**src/rtl/button_conditioner.sv**
```systemverilog
// Per-channel push-button conditioner with a synchronizer and a debounce FSM.
// Each channel emits a debounced level plus one-cycle press and release pulses.
module button_conditioner #(
  parameter int N_BTN           = 2,
  parameter int DEBOUNCE_CYCLES = 500000,
  parameter bit ACTIVE_LOW      = 1'b1
) (
  input  logic             clk,
  input  logic             rst,
  input  logic [N_BTN-1:0] btn_raw,
  output logic [N_BTN-1:0] btn_level,
  output logic [N_BTN-1:0] btn_press,
  output logic [N_BTN-1:0] btn_release
);

  localparam int CW = $clog2(DEBOUNCE_CYCLES);
  localparam logic [CW-1:0] CNT_MAX = CW'(DEBOUNCE_CYCLES - 1);
  localparam logic [N_BTN-1:0] IDLE_RAW = {N_BTN{ACTIVE_LOW}};

  typedef enum logic [1:0] {
    STABLE_LO,
    PEND_HI,
    STABLE_HI,
    PEND_LO
  } state_e;

  logic [N_BTN-1:0] sync1_q;
  logic [N_BTN-1:0] sync2_q;
  logic [N_BTN-1:0] p;

  // Reset parks the synchronizer at the released level so reset never
  // looks like a press or a release.
  always_ff @(posedge clk or posedge rst) begin
    if (rst) begin
      sync1_q <= IDLE_RAW;
      sync2_q <= IDLE_RAW;
    end else begin
      sync1_q <= btn_raw;
      sync2_q <= sync1_q;
    end
  end

  assign p = sync2_q ^ IDLE_RAW;

  for (genvar g = 0; g < N_BTN; g++) begin : g_ch
    state_e          state_q;
    state_e          state_d;
    logic [CW-1:0]   cnt_q;
    logic [CW-1:0]   cnt_d;
    logic            level_d;
    logic            press_d;
    logic            release_d;
    logic            level_q;
    logic            press_q;
    logic            release_q;

    always_ff @(posedge clk or posedge rst) begin
      if (rst) begin
        state_q <= STABLE_LO;
        cnt_q   <= '0;
      end else begin
        state_q <= state_d;
        cnt_q   <= cnt_d;
      end
    end

    always_comb begin
      state_d = state_q;
      cnt_d   = cnt_q;
      unique case (state_q)
        STABLE_LO: begin
          if (p[g]) begin
            state_d = PEND_HI;
            cnt_d   = '0;
          end
        end
        PEND_HI: begin
          if (!p[g]) begin
            state_d = STABLE_LO;
          end else if (cnt_q == CNT_MAX) begin
            state_d = STABLE_HI;
          end else begin
            cnt_d = cnt_q + 1'b1;
          end
        end
        STABLE_HI: begin
          if (!p[g]) begin
            state_d = PEND_LO;
            cnt_d   = '0;
          end
        end
        PEND_LO: begin
          if (p[g]) begin
            state_d = STABLE_HI;
          end else if (cnt_q == CNT_MAX) begin
            state_d = STABLE_LO;
          end else begin
            cnt_d = cnt_q + 1'b1;
          end
        end
        default: begin
          state_d = STABLE_LO;
          cnt_d   = '0;
        end
      endcase
    end

    // Decoded from the next state so the registered outputs track the
    // state register cycle for cycle.
    always_comb begin
      level_d   = (state_d == STABLE_HI) || (state_d == PEND_LO);
      press_d   = (state_q == PEND_HI) && (state_d == STABLE_HI);
      release_d = (state_q == PEND_LO) && (state_d == STABLE_LO);
    end

    always_ff @(posedge clk or posedge rst) begin
      if (rst) begin
        level_q   <= 1'b0;
        press_q   <= 1'b0;
        release_q <= 1'b0;
      end else begin
        level_q   <= level_d;
        press_q   <= press_d;
        release_q <= release_d;
      end
    end

    assign btn_level[g]   = level_q;
    assign btn_press[g]   = press_q;
    assign btn_release[g] = release_q;
  end

endmodule

```
**config.mk**
```make
export PLATFORM = asap7
export DESIGN_NAME = button_conditioner
export DESIGN_NICKNAME = d
export VERILOG_FILES = /design/src/rtl/button_conditioner.sv
export SDC_FILE = /design/constraint.sdc
export NUM_CORES = 1
export LEC_CHECK = 0
export BUFFER_PORTS_ARGS = -buffer_cell BUFx2_ASAP7_75t_R
export CAP_MARGIN = 10
export CORE_MARGIN = 1.2
export CORE_UTILIZATION = 35
export CORNER = WC
export CTS_CLUSTER_DIAMETER = 40
export DETAILED_ROUTE_END_ITERATION = 10
export MAX_ROUTING_LAYER = M5
export PLACE_DENSITY = 0.55
export SKIP_LAST_GASP = 1
export SYNTH_ARGS = -nofsm -noshare
export SYNTH_HDL_FRONTEND = slang
export SYNTH_SLANG_ARGS = --single-unit
export TNS_END_PERCENT = 100
```
**constraint.sdc**
```tcl
# times in ps, capacitances in fF
create_clock -name clk -period 490 [get_ports clk]
set_input_delay 98 -clock clk [delete_from_list [all_inputs] [get_ports clk]]
set_output_delay 98 -clock clk [all_outputs]
set_load 2 [all_outputs]
```
Yosys cells after proc, flatten, opt, wreduce, memory -nomap -nowiden
Index checks and enable logic that the tools add are counted.

Register bits after elaboration: 52. Word-level logic and storage cells: 73.

$add $sub $neg: 2. Reduce and logical (&&, ||, !) cells: 12. Bitwise operators: 1. Eq/ne operators: 20. Multiplexer cells: 26.

Operators by type and width (count): 19-bit 2-to-1 mux (10); 19-bit one-hot mux with 4 select lines (2); 19-bit by 1-bit adder with 19-bit output (second input constant) (2); 19-bit == test (second input constant) (2); 2-bit 2-to-1 mux (12); 2-bit == test (second input constant) (8); 2-bit != test (second input constant) (8); 2-bit one-hot mux with 4 select lines (2); 2-bit logical NOT (4); 4-bit AND reduction (2); 2-bit by 1-bit == test with 1-bit output (second input constant) (2); 1-bit logical AND (4); 1-bit logical OR (2); 2-bit inverter (1).

Logic depth before layout (Yosys ltp)
Gate-level depths: netlist of run 1.

Depth in word-level cells: 6. Mapped depth: 7.

Worst setup path after synthesis of run 1
OpenSTA, ideal clock, no wires.

Kind: register to register. Start: reg g_ch[0].cnt_q[0]. End: reg g_ch[0].cnt_q[11]. Cell stages (with the launch flop): 8. Arrival time: 450.6 ps. Slack: 6.0 ps. Setup time: 33.4 ps. Period minus slack after synthesis: 484.0 ps. Buffers on the path: 2. Path through: DFFASRHQNx1 BUFx6f OR4x1 OR4x1 BUFx6f OR4x2 XOR2x2 AND2x4.

Longest elaborated chain between the ends: 4.

RTL lines: start, declared (line 48) `logic [CW-1:0] cnt_q;`; start signal, assigned (line 63) `cnt_q <= cnt_d;`; 19-bit by 1-bit adder with 19-bit output / 19-bit == test (equally long branches); 19-bit 2-to-1 mux (*) (line 80, 95); 19-bit 2-to-1 mux, on equally long branches (line 93, 78); 19-bit one-hot mux with 4 select lines (*) (line 70) `unique case (state_q)`.

Mark *: on every way between the ends. The rest lies on a longest branch, timed or not. The select of a mux whose other input is x is not followed. A chain may end at the register's enable or synchronous reset.

Final worst setup path of run 1
Start: reg g_ch[1].cnt_q[1]. End: reg g_ch[1].cnt_q[16].

Longest elaborated chain between the ends: 4.

RTL lines (line): start, declared (48); start signal, assigned (63); 19-bit by 1-bit adder with 19-bit output / 19-bit == test (equally long branches); 19-bit 2-to-1 mux (*) (80, 95); 19-bit 2-to-1 mux, on equally long branches (93, 78); 19-bit one-hot mux with 4 select lines (*) (70).

Marked as above.

==> qor.yml, run 1 <==
num_vias: 2507
hold_depth: 2
slew_violations: 0
period_minus_slack_ps: 474.2
num_io_pins: 10
core_um2: 106.9
grt_pass1_vias: 2352
reg2regPathDepth: 5
cts_resized: 0
ys_warn_count: 1
fin_skew_ps: 11.92
holdCritStartpoint: "btn_raw[1]"
critPathMaxStageDelay_ps: 117
p_leak_nw: 456.1
firstDrtPassIters: 3
fin_nets: 346
crit_path_cell_trace: "OR4x1 -> OR4x1 -> OR5x1 -> XOR2x2 -> AND2x2"
synth_cell_type_count: 31
r2r_start: "g_ch[1].cnt_q[1]"
cp_common_cell: "OR4x1"
die_w_um: 12.88
synth_area_um2: 38.45
numClockSinks: 50
stdcell_area_um2: 45.58
slew_headroom: 0.5207
wl_m4_um: 29
row_count: 38
hp-class: "in -> reg"
tritoncts: "done"
holdPathEnd: "sync1_q[1]"
post-cts-setup-buffer-count: 0
status: "complete, no violations"
cp_max_fo: 6
critPathRequiredTime_ps: 557
final_common_cell: "BUFx2"
htreeDepth: 2
cp-end-kind: "register"
ff2ff_setup_slack_ps: 16
dp_hpwl_um: 474.2
root_buffer: "BUFx2"
worst_pin_slew_ps: 153.4
ir_drop_v: 0.001217
initial_utilization: 0.3596
place_area_um2: 44.50
gp_congestion: 0.5669
synthToLayoutAreaGrowth_pct: 18.55
grt_overflow: 0
grt_first_pass_wirelength_mm: 1.087
m3_length_um: 328
syn_inst: 258
path_class: "reg -> reg"
grt_max_degree: 23
numPortBuffers: 9
ys_seq_area_frac: 0.4930
die-area_um2: 165.9
diodes: 0
cp_slowest_cell: "DFFASRHQNx1"
r2r_end: "g_ch[1].cnt_q[16]"
ant_nets: 0
fp.dieH_um: 12.88
cts_buffers: 5
arrival_ps: 541
p_per_area_nw_per_um2: 2917
drive_above_1_share: 0.2828
wl_per_cell_um: 1.501
cp_num_buf_inv: 0
cts.clk_slew.worst_paths_ps: 82
wl_m2_um: 266
cap_viol_max_count: 0
viasPerCell: 5.983
final_cell_mix: "51 x BUFx2, 50 x DFFASRHQNx1, 50 x TIEHIx1, 31 x INVx1, 20 x OAI21x1"
track_usage: 0.06378
setup-violations-final: 0
synth_seq_cells: 50
post-route-period-util: 0.9678
wl_um: 629
clock_latency_ps: 91
drtIter0Drc: 18
clk_path_buf_depth: 2
startpoint_type: "register"
drc: 0
setup_tns_ps: 0
cp_top_family: "simple AND/OR/NAND/NOR gates"
finalHoldViolCount: 0
avgSynthCellArea_um2: 0.1490
grt_setup_unrepaired: "no"
max_freq_ghz: 2.109
worst reg2reg max path, stage by stage (launching register included):
cell	delay (ps)
DFFASRHQNx1	117
OR4x1	71
OR4x1	83
OR5x1	95
XOR2x2	58
AND2x2	28
routing by layer:
metal / global-route usage / up-vias / share of wire
M6: - / 0 / 0
M3: 0.1011 / 58 / 0.52
M5: 0.007688 / 0 / 0.0079
M4: 0.01204 / 9 / 0.046
M2: 0.1163 / 1446 / 0.42
M7: - / - / 0
M1: - / 994 / -
sequential cells by signal, summed over array words and instances, names as in the netlist:
signal and flops:
g_ch.cnt_q 38, sync1_q 2, g_ch.press_q 2, g_ch.level_q 2, sync2_q 2, g_ch.release_q 2
g_ch.state_q 2
where the power goes:
group | switching (W) | leakage (nW) | internal, W
combinational | 0.0000141 | 349 | 0.00000815
sequential | 0.00000255 | 95.9 | 0.0000605
clock | 0.0000344 | 11.0 | 0.0000127
how the worst max path moves through the flow:
| stage | cells after the start | endpoint | slack [ps] | start |
|---|---|---|---|---|
| 2_1_floorplan | 7 | g_ch[0].cnt_q[11] | 6 | g_ch[0].cnt_q[0] |
| 3_3_place_gp | 5 | g_ch[1].cnt_q[16] | 29 | g_ch[1].cnt_q[3] |
| 3_5_place_dp | 5 | g_ch[1].cnt_q[16] | 27 | g_ch[1].cnt_q[3] |
| 4_1_cts | 5 | g_ch[1].cnt_q[16] | 15 | g_ch[1].cnt_q[3] |
| 5_1_grt | 5 | g_ch[1].cnt_q[16] | 8 | g_ch[1].cnt_q[1] |
| 6_report | 5 | g_ch[1].cnt_q[16] | 16 | g_ch[1].cnt_q[1] |
through the flow:
stage	std cells	hold WS, ps	power (W)	util	setup slack [ps]
finish	419	16.44	0.0001329	0.4262	15.77
global route	419	6.453	0.0001391	0.4262	7.823
floorplan	307	67.23	0.00008303	-	6.004
CTS	419	14.36	0.0001341	0.4262	14.73
detailed placement	409	69.43	0.00008752	0.4161	27.33
global placement	409	68.32	0.00008727	0.4161	28.82
cell families (layout without fill, tap and decap cells):
| family | count (synthesis) | count (layout) | share of synthesized area |
|---|---|---|---|
| AOI/OAI and AO/OA | 46 | 46 | 0.1380 |
| other | 1 | 50 | 0.001138 |
| DFF | 50 | 50 | 0.4930 |
| buffers and inverters | 50 | 86 | 0.07622 |
| and+or+nand+nor | 100 | 100 | 0.2457 |
| xor gates and xnor gates | 11 | 11 | 0.04589 |
area by class of cell:
type / instances / area [um2]
clock buffers: 5 / 0.3645
clock inverters: 3 / 0.5686
fillers: 562 / 61.35
inverters: 32 / 1.414
multi-input cells: 157 / 16.52
flip-flops and latches: 50 / 18.95
well taps: 76 / 2.216
tie cells: 50 / 2.187
repair buffers: 46 / 3.353
cells in the mapped netlist, drive strengths merged:
| cell type | n | area (um2) |
|---|---|---|
| AND4 | 2 | 0.2041 |
| OAI21 | 20 | 2.333 |
| OR4 | 15 | 1.560 |
| OR5 | 6 | 0.6998 |
| OAI22 | 3 | 0.4374 |
| BUF | 18 | 1.531 |
| XNOR2 | 2 | 0.3208 |
| NAND2 | 16 | 1.400 |
| OA211 | 2 | 0.2333 |
| NOR2 | 8 | 0.6998 |
| OR3 | 16 | 1.400 |
| XOR2 | 9 | 1.443 |
| DFFASRHQN | 50 | 18.95 |
| OA21 | 8 | 0.8165 |
| NOR3 | 1 | 0.1604 |
| AOI22 | 1 | 0.1458 |
| AO32 | 4 | 0.4666 |
| TIEHI | 1 | 0.04374 |
| AOI21 | 6 | 0.6998 |
| AND3 | 16 | 1.429 |
| INV | 32 | 1.400 |
| OR2 | 4 | 0.3499 |
| AND5 | 3 | 0.3499 |
| AND2 | 13 | 1.196 |
| AO21 | 2 | 0.1750 |
repair_timing:
action	4_1_cts	5_1_grt
hold buffers	2	0
endpoints found under the setup margin	0	0
endpoints found under the hold margin	2	0
Power figures use the tool's default switching activity.
==> run 2: changes to the inputs <==
--- a/config.mk
+++ b/config.mk
@@ -8,12 +8,13 @@
 export BUFFER_PORTS_ARGS = -buffer_cell BUFx2_ASAP7_75t_R
 export CAP_MARGIN = 10
 export CORE_MARGIN = 1.2
-export CORE_UTILIZATION = 35
+export CORE_UTILIZATION = 55
 export CORNER = WC
 export CTS_CLUSTER_DIAMETER = 40
+export CTS_CLUSTER_SIZE = 14
 export DETAILED_ROUTE_END_ITERATION = 10
 export MAX_ROUTING_LAYER = M5
-export PLACE_DENSITY = 0.55
+export PLACE_DENSITY = 0.78
 export SKIP_LAST_GASP = 1
 export SYNTH_ARGS = -nofsm -noshare
 export SYNTH_HDL_FRONTEND = slang
==> run 2 against run 1 <==
  * Critical path depth is the same
  * Via count grew 0.88%
  * Count of clock-buffer cells in the layout grew 2
  * Total power shrank 5.0%
  * Final cell count shrank 4.5%
  * Worst setup slack lost 0.49 ps
  * Routed wire length shrank 6.2%
  * Critical endpoint is now g_ch[1].cnt_q[9]
  * Largest cell class unchanged
==> qor.yml, run 2 (synthesized netlist as in run 1, its figures left out) <==
p_per_area_nw_per_um2: 2832
max_freq_ghz: 2.107
core_um2: 67.36
cp_max_fo: 20
grt_max_degree: 23
track_usage: 0.08960
critPathRequiredTime_ps: 549
row_count: 30
regMostFlops: "g_ch.cnt_q"
drtIter0Drc: 32
wl_per_cell_um: 1.475
clock_latency_ps: 85
drive_above_1_share: 0.2765
die_w_um: 10.76
setup-violations-final: 0
p_leak_nw: 449.9
hp-class: "in -> reg"
grt_pass1_vias: 2456
root_buffer: "BUFx2"
slew_headroom: 0.5370
ff2ff_setup_slack_ps: 15
post-cts-setup-buffer-count: 0
cts_resized: 0
diodes: 0
ant_nets: 0
numPortBuffers: 9
grt_overflow: 0
gp_congestion: 0.6503
num_vias: 2529
worst_pin_slew_ps: 148.2
cap_viol_max_count: 0
cts_buffers: 5
path_class: "reg -> reg"
status: "complete, no violations"
grt_first_pass_wirelength_mm: 1.038
die-area_um2: 115.8
post-route-period-util: 0.9688
slew_violations: 0
setup_tns_ps: 0
post-route-util: 0.6619
stdcell_area_um2: 44.59
clk_path_buf_depth: 2
tritoncts: "done"
place_area_um2: 43.86
wl_m2_um: 224
wl_um: 590
htreeDepth: 2
largest_reg_flops: 38
final_cell_mix: "50 x DFFASRHQNx1, 50 x TIEHIx1, 49 x BUFx2, 31 x INVx1, 20 x OAI21x1"
viasPerCell: 6.323
arrival_ps: 534
fin_skew_ps: 10.62
cts.clk_slew.worst_paths_ps: 68
drc: 0
ir_drop_v: 0.0008893
numClockSinks: 50
m3_length_um: 324
startpoint_type: "register"
cp-end-kind: "register"
firstDrtPassIters: 2
grt_setup_unrepaired: "no"
period_minus_slack_ps: 474.7
num_io_pins: 10
dp_hpwl_um: 453.2
synthToLayoutAreaGrowth_pct: 15.97
fin_nets: 343
finalHoldViolCount: 0
initial_utilization: 0.5708
wl_m4_um: 33
fp.dieH_um: 10.76
-- run 2: cell types whose count changed in the layout (fill, tap and decap cells not counted) --
cell	before	now
BUFx2	51	49
INVx6	1	0
INVx5	1	0
CKINVDCx6p67	1	0
BUFx5	0	1
INVx3	0	1
-- run 2: timing repair --
action,CTS,global route
endpoints found under the setup margin,0,0
endpoints found under the hold margin,2,0
hold buffers,2,0
-- run 2: worst max-delay path, stage by stage, from the launching register on --
cell         delay (ps)
DFFASRHQNx1         117
OR5x1               100
OR5x1                67
OA21x2               79
NAND2x1              46
AO21x1               36
-- run 2: final timing paths --
path | from | endpoint | cells after the start
worst max register to register | g_ch[1].cnt_q[3] | g_ch[1].cnt_q[9] | 5
min in group asynchronous | rst | g_ch[0].cnt_q[1] | 2
worst min register to register | sync1_q[1] | sync2_q[1] | 1
max in group asynchronous | rst | sync1_q[1] | 3
worst max-delay path | g_ch[1].cnt_q[3] | g_ch[1].cnt_q[9] | 5
worst min-delay path | btn_raw[1] | sync1_q[1] | 2
-- run 2: layout make-up --
| class | instances | area (um2) |
|---|---|---|
| Clock buffer | 7 | 0.5103 |
| Tap cell | 60 | 1.750 |
| Clock inverter | 1 | 0.07290 |
| Tie cell | 50 | 2.187 |
| Fill cell | 376 | 22.77 |
| Multi-Input combinational cell | 157 | 16.52 |
| Sequential cell | 50 | 18.95 |
| Timing Repair Buffer | 43 | 3.178 |
| Inverter | 32 | 1.414 |
-- run 2: power by group --
| part | internal [W] | switching [W] |
|---|---|---|
| Clock | 0.0000120 | 0.0000283 |
| Sequential | 0.0000605 | 0.00000261 |
| Combinational | 0.00000816 | 0.0000141 |
-- run 2: per-stage QoR --
step | std cells | setup WS [ps] | hold slack, ps | total power (W)
after CTS | 400 | 20.42 | 24.91 | 0.0001268
after floorplan | 307 | 6.004 | 67.23 | 0.00008303
after detailed placement | 390 | 27.56 | 68.99 | 0.00008735
after global placement | 390 | 35.69 | 68.07 | 0.00008690
after global routing | 400 | 3.437 | 17.49 | 0.0001314
final | 400 | 15.28 | 26.57 | 0.0001263
-- run 2: metal layers --
layer,vias up,share of wire,track usage
M5,0,0.015,0.01627
M4,11,0.056,0.01676
M2,1434,0.38,0.1441
M3,96,0.55,0.1545
M1,988,-,-
M7,-,0,-
M6,0,0,-
==> run 3: changes to the inputs <==
--- a/config.mk
+++ b/config.mk
@@ -14,7 +14,7 @@
 export CTS_CLUSTER_SIZE = 14
 export DETAILED_ROUTE_END_ITERATION = 10
 export MAX_ROUTING_LAYER = M5
-export PLACE_DENSITY = 0.78
+export PLACE_DENSITY = 0.87
 export SKIP_LAST_GASP = 1
 export SYNTH_ARGS = -nofsm -noshare
 export SYNTH_HDL_FRONTEND = slang
==> run 3 against run 2 <==
  * Global-route usage rose by 0.22 points
  * Sequential cell count did not move
  * Sequential power barely moved
  * Largest power group unchanged
  * Combinational power barely moved
  * Highest routed layer unchanged
  * Final cell count fell by 1.3%
==> qor.yml, run 3 (synthesized netlist as in run 1, its figures left out) <==
initial_utilization: 0.5708
clock_latency_ps: 87
cts_resized: 0
reg2regPathDepth: 5
firstDrtPassIters: 4
grt_overflow: 0
regMostFlops: "g_ch.cnt_q"
wl_per_cell_um: 1.539
num_vias: 2500
cts_buffers: 5
numPortBuffers: 9
cts.clk_slew.worst_paths_ps: 71
startpoint_type: "register"
ant_nets: 0
holdWs_ps: 22.73
critPathRequiredTime_ps: 552
die-area_um2: 115.8
finalHoldViolCount: 0
drive_above_1_share: 0.2657
post-cts-setup-buffer-count: 0
hp-class: "in -> reg"
viasPerCell: 6.329
root_buffer: "BUFx2"
fin_skew_ps: 12.04
final_cell_mix: "50 x DFFASRHQNx1, 50 x TIEHIx1, 42 x BUFx2, 31 x INVx1, 20 x OAI21x1"
gp_congestion: 0.6596
dp_hpwl_um: 463.3
status: "complete, no violations"
p_per_area_nw_per_um2: 3014
arrival_ps: 534
post-route-period-util: 0.9635
stdcell_count: 395
endpoint: "g_ch[1].cnt_q[16]"
r2r_end: "g_ch[1].cnt_q[16]"
grt_first_pass_wirelength_mm: 1.050
grt_setup_unrepaired: "no"
setup_tns_ps: 0
numClockSinks: 50
htreeDepth: 2
worst_pin_slew_ps: 129.6
tritoncts: "done"
slew_violations: 0
synthToLayoutAreaGrowth_pct: 15.40
drc: 0
path_class: "reg -> reg"
r2r_start: "g_ch[1].cnt_q[7]"
die_w_um: 10.76
drtIter0Drc: 43
dp_cells: 385
cp_max_fo: 4
track_usage: 0.09182
ff2ff_setup_slack_ps: 18
max_freq_ghz: 2.118
num_io_pins: 10
slew_headroom: 0.5950
fp.dieH_um: 10.76
row_count: 30
wl_um: 608
p_leak_nw: 446.2
ir_drop_v: 0.001279
cp-startpoint: "g_ch[1].cnt_q[7]"
period_minus_slack_ps: 472.1
fin_nets: 338
core_um2: 67.36
diodes: 0
cap_viol_max_count: 0
clk_path_buf_depth: 2
grt_max_degree: 23
cp-end-kind: "register"
setup-violations-final: 0
largest_reg_flops: 38
grt_pass1_vias: 2421
[run 3: cell count changes in the layout (fill, tap and decap cells not counted), sizes merged]
cell	change
BUF	-5
[run 3: cell type report]
cell class                      instances  area, um2
Sequential cell                        50      18.95
Multi-Input combinational cell        157      16.52
Clock buffer                            7     0.6415
Tap cell                               60      1.750
Clock inverter                          1     0.1021
Inverter                               32      1.414
Tie cell                               50      2.187
Fill cell                             352      22.99
Timing Repair Buffer                   38      2.799
[run 3: metrics by stage]
stage                     utilization  area [um2]  setup slack (ps)  total power, W
after floorplan                     -       40.59             6.004      0.00008303
after global placement         0.6455       43.48             35.63      0.00008689
after detailed placement       0.6455       43.48             32.25      0.00008739
after CTS                      0.6587       44.37             19.93       0.0001337
after global routing           0.6587       44.37             6.940       0.0001381
final                          0.6587       44.37             17.87       0.0001337
[run 3: worst max-delay path: stages, from the launching register on]
cell	delay (ps)
DFFASRHQNx1	118
OR4x1	74
OR4x1	76
OR5x1	92
XOR2x2	58
AND2x2	28
[run 3: report_power, final]
part | switching, W | internal [W]
Sequential | 0.00000261 | 0.0000605
Clock | 0.0000301 | 0.0000177
Combinational | 0.0000143 | 0.00000810
[run 3: how the worst min path moves through the flow]
stage                       endpoint  slack, ps       start  cells after the start
after CTS                 sync1_q[0]         22  btn_raw[0]                      2
final                     sync1_q[1]         23  btn_raw[1]                      2
after floorplan           sync2_q[0]         67  sync1_q[0]                      1
after detailed placement  sync2_q[1]         69  sync1_q[1]                      1
after global routing      sync1_q[0]         16  btn_raw[0]                      2
after global placement    sync2_q[1]         67  sync1_q[1]                      1
[run 3: repair_timing]
action                                  in CTS  in global routing
hold buffers                                 2                  0
endpoints found under the setup margin       0                  0
hold endpoints to repair                     2                  0
[run 3: metal layers]
| metal | up-vias | share of wire | track usage | routed length (um) |
|---|---|---|---|---|
| M4 | 11 | 0.074 | 0.02032 | 45 |
| M7 | - | 0 | - | 0 |
| M5 | 0 | 0.025 | 0.02145 | 15 |
| M3 | 114 | 0.55 | 0.1570 | 337 |
| M1 | 978 | - | - | - |
| M2 | 1397 | 0.34 | 0.1421 | 209 |
| M6 | 0 | 0 | - | 0 |
